<file path="config.mk">
export PLATFORM = asap7
export DESIGN_NAME = alu_pipe_ctrl_flat
export DESIGN_NICKNAME = d
export VERILOG_FILES = /design/src/rtl/alu_pipe_ctrl_if.sv /design/src/rtl/alu_pipe_ctrl.sv /design/src/flat_wrapper.sv
export SDC_FILE = /design/constraint.sdc
export NUM_CORES = 1
export LEC_CHECK = 0
export ABC_AREA = 1
export ABC_CLOCK_PERIOD_IN_PS = 862
export BUFFER_PORTS_ARGS = -buffer_cell BUFx2_ASAP7_75t_R
export CAP_MARGIN = 20
export CORE_MARGIN = 1
export CORE_UTILIZATION = 54
export CORNER = BC
export DETAILED_ROUTE_END_ITERATION = 6
export PLACE_DENSITY = 0.79
export SETUP_SLACK_MARGIN = 5.0
export SYNTH_ARGS = -nofsm -noshare
export SYNTH_HDL_FRONTEND = slang
export SYNTH_SLANG_ARGS = --single-unit
</file>
<file path="constraint.sdc">
# times in ps, capacitances in fF
create_clock -name clk -period 862 [get_ports clk]
set_input_delay 258.6 -clock clk [delete_from_list [all_inputs] [get_ports clk]]
set_output_delay 258.6 -clock clk [all_outputs]
set_load 5 [all_outputs]
</file>
<file path="src/rtl/alu_pipe_ctrl_if.sv">
// alu_pipe_ctrl_if
//   Bundles every signal of the alu_pipe_ctrl stage except clk/rst.
//   The signals fall into these groups:
//     - request channel:  flush, in_valid/in_ready, in_a, in_b, in_width, in_saturate
//     - alu bus:          alu_a, alu_b, alu_width, alu_saturate (to alu), alu_c (from alu)
//     - response channel: out_valid/out_ready, out_c, out_width
//     - status:           fifo_count, retire_count
//   Modports:
//     slave  - the pipeline stage (alu_pipe_ctrl)
//     master - the environment: requester, alu and downstream consumer
interface alu_pipe_ctrl_if #(
   parameter int DEPTH = 2,
   parameter int CNT_W = 16
);
   localparam int CW = $clog2(DEPTH) + 1;

   logic              flush;
   logic              in_valid;
   logic              in_ready;
   logic [31:0]       in_a;
   logic [31:0]       in_b;
   logic [1:0]        in_width;
   logic              in_saturate;
   logic [31:0]       alu_a;
   logic [31:0]       alu_b;
   logic [1:0]        alu_width;
   logic              alu_saturate;
   logic [31:0]       alu_c;
   logic              out_valid;
   logic              out_ready;
   logic [31:0]       out_c;
   logic [1:0]        out_width;
   logic [CW-1:0]     fifo_count;
   logic [CNT_W-1:0]  retire_count;

   modport slave (
      input  flush, in_valid, in_a, in_b, in_width, in_saturate, alu_c, out_ready,
      output in_ready, alu_a, alu_b, alu_width, alu_saturate,
             out_valid, out_c, out_width, fifo_count, retire_count
   );

   modport master (
      output flush, in_valid, in_a, in_b, in_width, in_saturate, alu_c, out_ready,
      input  in_ready, alu_a, alu_b, alu_width, alu_saturate,
             out_valid, out_c, out_width, fifo_count, retire_count
   );
endinterface

</file>
<file path="src/rtl/alu_pipe_ctrl.sv">
// alu_pipe_ctrl
//   Registered issue/retire stage around the combinational packed-SIMD adder.
//   A request accepted over in_valid/in_ready is held in the operand register
//   (stage p1) that drives the alu; the alu result is written into a small
//   first-word-fall-through FIFO one cycle later and drained over
//   out_valid/out_ready. Full throughput of one op per cycle, with
//   backpressure from a full FIFO stalling the operand register.
// Ports:
//   clk  - clock, all state on rising edge
//   rst  - asynchronous active-high reset
//   bus  - alu_pipe_ctrl_if.slave: request channel, alu bus, response channel,
//          fifo_count (occupancy 0..DEPTH) and retire_count (wrapping count
//          of results written into the FIFO)
module alu_pipe_ctrl #(
   parameter int DEPTH = 2,
   parameter int CNT_W = 16
) (
   input  logic         clk,
   input  logic         rst,
   alu_pipe_ctrl_if.slave bus
);
   localparam int AW = $clog2(DEPTH);
   localparam int CW = AW + 1;
   localparam logic [CW-1:0] FULL_CNT = CW'(DEPTH);

   logic              vld_p1;
   logic [31:0]       a_p1;
   logic [31:0]       b_p1;
   logic [1:0]        width_p1;
   logic              sat_p1;

   logic [31:0]       c_mem [DEPTH];
   logic [1:0]        w_mem [DEPTH];
   logic [AW-1:0]     wr_ptr;
   logic [AW-1:0]     rd_ptr;
   logic [CW-1:0]     count;
   logic [CNT_W-1:0]  retired;

   logic              accept;
   logic              pop;
   logic              push;
   logic              ready;

   // A pop frees a slot in the same cycle, so a full FIFO still takes a push
   // when it is being drained; that is what keeps the stage bubble-free.
   always_comb begin
      pop    = (count != '0) & bus.out_ready;
      push   = vld_p1 & ((count < FULL_CNT) | pop);
      ready  = ~bus.flush & (~vld_p1 | push);
      accept = bus.in_valid & ready;
   end

   // ---- stage p1: operand register feeding the alu ----
   always_ff @(posedge clk or posedge rst) begin
      if (rst) begin
         vld_p1 <= 1'b0;
      end else if (bus.flush) begin
         vld_p1 <= 1'b0;
      end else if (accept) begin
         vld_p1 <= 1'b1;
      end else if (push) begin
         vld_p1 <= 1'b0;
      end
   end

   // Operands only move on accept, so the alu inputs are frozen during a stall
   // and across a flush (accept is blocked while flush is high).
   always_ff @(posedge clk or posedge rst) begin
      if (rst) begin
         a_p1     <= '0;
         b_p1     <= '0;
         width_p1 <= '0;
         sat_p1   <= 1'b0;
      end else if (accept) begin
         a_p1     <= bus.in_a;
         b_p1     <= bus.in_b;
         width_p1 <= bus.in_width;
         sat_p1   <= bus.in_saturate;
      end
   end

   // ---- stage p2: result FIFO and retire counter ----
   always_ff @(posedge clk or posedge rst) begin
      if (rst) begin
         wr_ptr  <= '0;
         rd_ptr  <= '0;
         count   <= '0;
         retired <= '0;
         for (int i = 0; i < DEPTH; i++) begin
            c_mem[i] <= '0;
            w_mem[i] <= '0;
         end
      end else if (bus.flush) begin
         wr_ptr <= '0;
         rd_ptr <= '0;
         count  <= '0;
      end else begin
         if (push) begin
            c_mem[wr_ptr] <= bus.alu_c;
            w_mem[wr_ptr] <= width_p1;
            wr_ptr        <= wr_ptr + AW'(1);
            retired       <= retired + CNT_W'(1);
         end
         if (pop) begin
            rd_ptr <= rd_ptr + AW'(1);
         end
         case ({push, pop})
            2'b10:   count <= count + CW'(1);
            2'b01:   count <= count - CW'(1);
            default: count <= count;
         endcase
      end
   end

   assign bus.in_ready     = ready;
   assign bus.alu_a        = a_p1;
   assign bus.alu_b        = b_p1;
   assign bus.alu_width    = width_p1;
   assign bus.alu_saturate = sat_p1;
   assign bus.out_valid    = (count != '0);
   assign bus.out_c        = c_mem[rd_ptr];
   assign bus.out_width    = w_mem[rd_ptr];
   assign bus.fifo_count   = count;
   assign bus.retire_count = retired;

endmodule
</file>
<file path="src/flat_wrapper.sv">
// flat-port wrapper written by rule: the top's interface ports become plain ports
module alu_pipe_ctrl_flat 
#(
   parameter int DEPTH = 2,
   parameter int CNT_W = 16
)
  (clk, rst, bus_flush, bus_in_valid, bus_in_a, bus_in_b, bus_in_width, bus_in_saturate, bus_alu_c, bus_out_ready, bus_in_ready, bus_alu_a, bus_alu_b, bus_alu_width, bus_alu_saturate, bus_out_valid, bus_out_c, bus_out_width, bus_fifo_count, bus_retire_count);
  alu_pipe_ctrl_if #(.DEPTH(DEPTH), .CNT_W(CNT_W)) bus_i ();
  input  logic clk;
  input  logic rst;
  input wire logic [$bits(bus_i.flush)-1:0] bus_flush;
  input wire logic [$bits(bus_i.in_valid)-1:0] bus_in_valid;
  input wire logic [$bits(bus_i.in_a)-1:0] bus_in_a;
  input wire logic [$bits(bus_i.in_b)-1:0] bus_in_b;
  input wire logic [$bits(bus_i.in_width)-1:0] bus_in_width;
  input wire logic [$bits(bus_i.in_saturate)-1:0] bus_in_saturate;
  input wire logic [$bits(bus_i.alu_c)-1:0] bus_alu_c;
  input wire logic [$bits(bus_i.out_ready)-1:0] bus_out_ready;
  output wire logic [$bits(bus_i.in_ready)-1:0] bus_in_ready;
  output wire logic [$bits(bus_i.alu_a)-1:0] bus_alu_a;
  output wire logic [$bits(bus_i.alu_b)-1:0] bus_alu_b;
  output wire logic [$bits(bus_i.alu_width)-1:0] bus_alu_width;
  output wire logic [$bits(bus_i.alu_saturate)-1:0] bus_alu_saturate;
  output wire logic [$bits(bus_i.out_valid)-1:0] bus_out_valid;
  output wire logic [$bits(bus_i.out_c)-1:0] bus_out_c;
  output wire logic [$bits(bus_i.out_width)-1:0] bus_out_width;
  output wire logic [$bits(bus_i.fifo_count)-1:0] bus_fifo_count;
  output wire logic [$bits(bus_i.retire_count)-1:0] bus_retire_count;
  assign bus_i.flush = bus_flush;
  assign bus_i.in_valid = bus_in_valid;
  assign bus_i.in_a = bus_in_a;
  assign bus_i.in_b = bus_in_b;
  assign bus_i.in_width = bus_in_width;
  assign bus_i.in_saturate = bus_in_saturate;
  assign bus_i.alu_c = bus_alu_c;
  assign bus_i.out_ready = bus_out_ready;
  assign bus_in_ready = bus_i.in_ready;
  assign bus_alu_a = bus_i.alu_a;
  assign bus_alu_b = bus_i.alu_b;
  assign bus_alu_width = bus_i.alu_width;
  assign bus_alu_saturate = bus_i.alu_saturate;
  assign bus_out_valid = bus_i.out_valid;
  assign bus_out_c = bus_i.out_c;
  assign bus_out_width = bus_i.out_width;
  assign bus_fifo_count = bus_i.fifo_count;
  assign bus_retire_count = bus_i.retire_count;
  alu_pipe_ctrl #(.DEPTH(DEPTH), .CNT_W(CNT_W)) u_core (.clk(clk), .rst(rst), .bus(bus_i));
endmodule
</file>
Word level (Yosys, flattened, before mapping)
Cells that the tools add are included.
{"block": "op_classes", "n_addsub": 5, "magnitude_cmp": 4, "n_eq_ne": 2, "n_mux": 21, "bitwise": 10, "reduce_logical": 7}
{"op": "32-bit 2-to-1 mux", "n": 4}
{"op": "64-bit bitwise mux", "n": 1}
{"op": "32-bit demux with 1-bit select", "n": 1}
{"op": "16-bit by 1-bit adder with 16-bit output, second input constant", "n": 1}
{"op": "2-bit 2-to-1 mux", "n": 5}
{"op": "1-bit 2-to-1 mux", "n": 7}
{"op": "2-bit nonzero test", "n": 3}
{"op": "3-bit nonzero test", "n": 2}
{"op": "1-bit AND", "n": 4}
{"op": "4-bit bitwise mux", "n": 1}
{"op": "2-bit greater-or-equal comparator, second input constant", "n": 2}
{"op": "1-bit NOT with 2-bit output", "n": 2}
{"op": "2-bit one-hot mux with 2 select lines", "n": 1}
{"op": "1-bit adder, second input constant", "n": 2}
{"op": "2-bit by 1-bit adder with 2-bit output, second input constant", "n": 1}
{"op": "2-bit demux with 1-bit select", "n": 1}
{"op": "2-bit by 1-bit == test with 1-bit output, second input constant", "n": 1}
{"op": "2-bit == test, second input constant", "n": 1}
{"op": "2-bit by 1-bit < comparator with 1-bit output, second input constant", "n": 1}
{"op": "2-bit < comparator, second input constant", "n": 1}
{"op": "1-bit NOT", "n": 2}
{"op": "1-bit OR", "n": 2}
{"op": "2-bit AND reduction", "n": 1}
{"op": "2-bit by 1-bit subtractor with 2-bit output, second input constant", "n": 1}
{"op": "1-bit logical AND", "n": 1}
{"block": "totals", "ff_bits": 156, "input_bits": 104, "output_inout_bits": 121, "wordCells": 62}

Logic depth before layout (Yosys ltp)
{"block": "logic_depth", "word_depth": 9, "ltp_mapped": 9, "depth_no_buf": 7}

Worst setup path after synthesis
OpenSTA, ideal clock, no wires.
{"block": "synth_timing", "kind": "in2out", "start": "input port bus_flush", "end": "output port bus_in_ready", "t_arrival_ps": 309.9, "required_time_ps": 603.4, "setup_slack_ps": 293.5, "path_stages": 3, "n_path_buf": 1, "cell_sequence": "BUFx2 -> AO21x1 -> INVx2"}
{"block": "synth_via", "elab_chain_cells": 2}
{"item": "from (decl)", "line_no": "flat_wrapper.sv:11", "source": "input wire logic [$bits(bus_i.flush)-1:0] bus_flush;"}
{"item": "1-bit NOT (no source line)"}
{"item": "1-bit AND", "line_no": "alu_pipe_ctrl.sv:49", "source": "ready = ~bus.flush & (~vld_p1 | push);"}
{"item": "to (decl)", "line_no": "flat_wrapper.sv:19", "source": "output wire logic [$bits(bus_i.in_ready)-1:0] bus_in_ready;"}
Every way passes these cells.

Worst setup path after layout
{"block": "layout_timing", "start": "input port bus_out_ready", "end": "output port bus_in_ready"}
{"block": "layout_via", "elab_chain_cells": 5}
{"item": "from (decl)", "line_no": "flat_wrapper.sv:18", "source": "input wire logic [$bits(bus_i.out_ready)-1:0] bus_out_ready;"}
{"item": "1-bit AND", "line_no": "alu_pipe_ctrl.sv:47", "source": "pop = (count != '0) & bus.out_ready;"}
{"item": "1-bit OR", "line_no": "alu_pipe_ctrl.sv:48", "source": "push = vld_p1 & ((count < FULL_CNT) | pop);"}
{"item": "1-bit AND", "line_no": "alu_pipe_ctrl.sv:48"}
{"item": "1-bit OR", "line_no": "alu_pipe_ctrl.sv:49"}
{"item": "1-bit AND", "line_no": "alu_pipe_ctrl.sv:49"}
Every way passes these cells.

==> metrics.txt <==
first-pass GRT wire length 3450 um; Final Slew Violations 0; max incr delay on CP 21 ps; All-Layer GR Usage 0.100; post-synthesis xor/xnor area fraction 0.0130; FFs w/ async S/R, synth 1.00; Antenna Cells 0; Root Buffer BUFx4; most common cell in the netlist DFFASRHQNx1; cell accounting for the most synthesized area DFFASRHQNx1; startpoint types input port; Die H 16.3 um; internal power consumption 577 uW; CTS tree done; port buffer count 224; Clk pwr share 0.275; post-route antenna net violation count 0; P&R area growth vs syn 24.8%; Area after DPL 134 um2; Worst-path clk slew 15 ps; post-CTS setup buffers 0; P_sw 328 uW; Final Skew 4.26 ps; Mapped Area 111 um2; post-synthesis compound-gate area fraction 0.175; Crit-path slowest cell AO21x1; CP Buf/Inv Count 3; placed cells 1201; Post-CTS Resized 0; Reg area 59.1 um2; vias 7450; Max FO, Critical Path 5; CTS Buf Count 17; clock buffer depth 2; Max Clk Rate 1680 MHz; Crit Path Class in2out; Final Cell Area approximately 140 um2; largest net degree at the start of global routing 92; largest delay contributor family on the critical path buffers and inverters; Pwr Density 6520 mW/mm2; RePlAce Congestion 0.550; RSZ-0062 raised after global routing false; Comb pwr share 0.342; fin crit share 0.689; total power draw about 910 uW; Final Util 0.690; Hold WS 37.9 ps; number of synthesized register bits 156; Pleak ~63 nW; core area 201 um2; Switching Share 0.363; Final nets ~1200; total negative slack 0 ps; setup ws final between 200 and 300 ps; reg2reg start u_core.bus.fifo_count[1]$_DFFE_PP0P_; Slew headroom 0.165; actual slew at the worst max-slew pin 267 ps; DRC viols 0; area of the multi-input gates 41.6 um2; Rows 52; post-synthesis adder-cell area fraction 0; Netlist cell types 26; reg-to-reg setup timing slack around 540 ps; DR pass1 iterations 4; hpwl dp approximately 1600 um; pre-CTS setup slack 269 ps; Synth area leaders DFFASRHQNx1, NAND2x1, OAI21x1; VDD IR max about 0.0019 V; share of synthesized cell area in and, or, nand and nor gates 0.186; fillcell total 1120; Synthesis Warnings 1; WL final 2120 um; synthesized area per cell 0.148 um2; Main synth FF type DFFASRHQNx1; crit end category output pin; Chip Width 16.3 um; Critical Path Start bus_out_ready; Vias/cell 6.04; wire length per cell 1.72 um; # hold bufs at CTS 0; fin crit period 594 ps; Initial Utilization 0.553; CP Data Arrival Time 335 ps; proportion of netlist area held by the largest area contributor 0.532; Hold Path Origin u_core.bus.alu_b[11]$_DFFE_PP0P_; final hold vios 0; top post-synthesis cells by count DFFASRHQNx1, INVx1, NAND2x1; largest family of logic cells by synthesized area simple AND/OR/NAND/NOR gates; max-cap violation count 0; die area 267 um2; part of the power in registers 0.383; Worst-Skew Late Latency 63 ps; Gate Count Post-Synth 753; non-filler cells, final 1233; H-Tree Depth 4; critical path, cell by cell BUFx2 -> NOR2x1 -> AO21x1 -> INVx2 -> BUFx2; Boundary Pins 225; hold crit path type reg2reg; Critical Path RT 603 ps; cell mode on critical path BUFx2; final setup fails 0; total grt overflow 0; share of layout cells above drive strength 1 0.302; DRT iter0 DRCs 144; vias in the first global route a little over 7000; outcome finished clean; post-synthesis sequential area ratio 0.532; Clock Sinks about 160
## cell type report
cell class | count | share of cell area
flip-flops and latches | 156 | 0.426
multi-input cells | 424 | 0.300
repair buffers | 230 | 0.124
tie cells | 156 | 0.0492
inverters | 131 | 0.0422
clock buffers | 24 | 0.0313
well taps | 104 | 0.0219
clock inverters | 8 | 0.00494
## metal layers
metal,vias to the layer above,track usage,wire [um]
M4,155,0.0430,258
M2,3933,0.216,703
M6,0,0,0
M5,0,0.0443,148
M1,2898,-,-
M7,-,0,0
M3,464,0.194,1010
## worst register-to-register path: stages, from the launching register on
cell	delay, ps
DFFASRHQNx1	62
NOR2x1	19
AO21x1	21
INVx2	8
AND2x4	55
BUFx3	105
NAND2x1	26
OAI21x1	8
## kinds of logic after synthesis
kind of cell,count (synthesis)
compound gates,187
flops,156
other cells,1
simple gates,228
xor+xnor,9
buf+inv,172
## power by group through the flow
stage	combinational, mW	sequential (mW)	clock, mW
3_3_place_gp	0.307	0.351	0
5_1_grt	0.323	0.350	0.260
3_5_place_dp	0.310	0.352	0
4_1_cts	0.311	0.347	0.251
2_1_floorplan	0.240	0.348	0
6_report	0.309	0.347	0.249
## registers in the layout, indices dropped and copies added (netlist names)
register and flops:
u_core.rd_ptr 1, u_core.bus.fifo_count 2, u_core.c_mem 64, u_core.vld_p1 1
u_core.wr_ptr 1, u_core.bus.alu_b 32, u_core.bus.retire_count 16, u_core.bus.alu_width 2
u_core.bus.alu_saturate 1, u_core.w_mem 4, u_core.bus.alu_a 32
## layout by cell type, fill, tap and decap left out
master and count:
AND3x1 33, AO21x1 52, DFFASRHQNx1 156, OR4x1 2, BUFx6f 2, INVx1 126
INVx2 2, OR2x2 1, BUFx16f 1, BUFx3 3, AND2x2 3, OAI21x1 71
BUFx12 1, NAND3x1 4, INVx4 1, BUFx2 227, AOI21x1 7, AND2x4 1
TIEHIx1 156, BUFx10 16, NAND2x2 2, INVx3 7, INVx5 3, NOR3x1 3
BUFx8 3, NAND2x1 118, XOR2x2 9, BUFx4 1, OA21x2 36, NOR2x1 60
NOR2x2 1, AO21x2 21
## final timing paths
check / end / depth (start not counted)
hold / removal: u_core.bus.alu_b[11]$_DFFE_PP0P_ / 1
hold reg to reg: u_core.bus.alu_b[11]$_DFFE_PP0P_ / 1
setup / recovery: bus_in_ready / 5
max in group asynchronous: u_core.w_mem[1]$_DFFE_PP0P_ / 4
setup reg to reg: u_core.bus.alu_a[12]$_DFFE_PP0P_ / 7
min in group asynchronous: u_core.bus.retire_count[10]$_DFFE_PP0P_ / 2
Power figures use the tool's default switching activity.
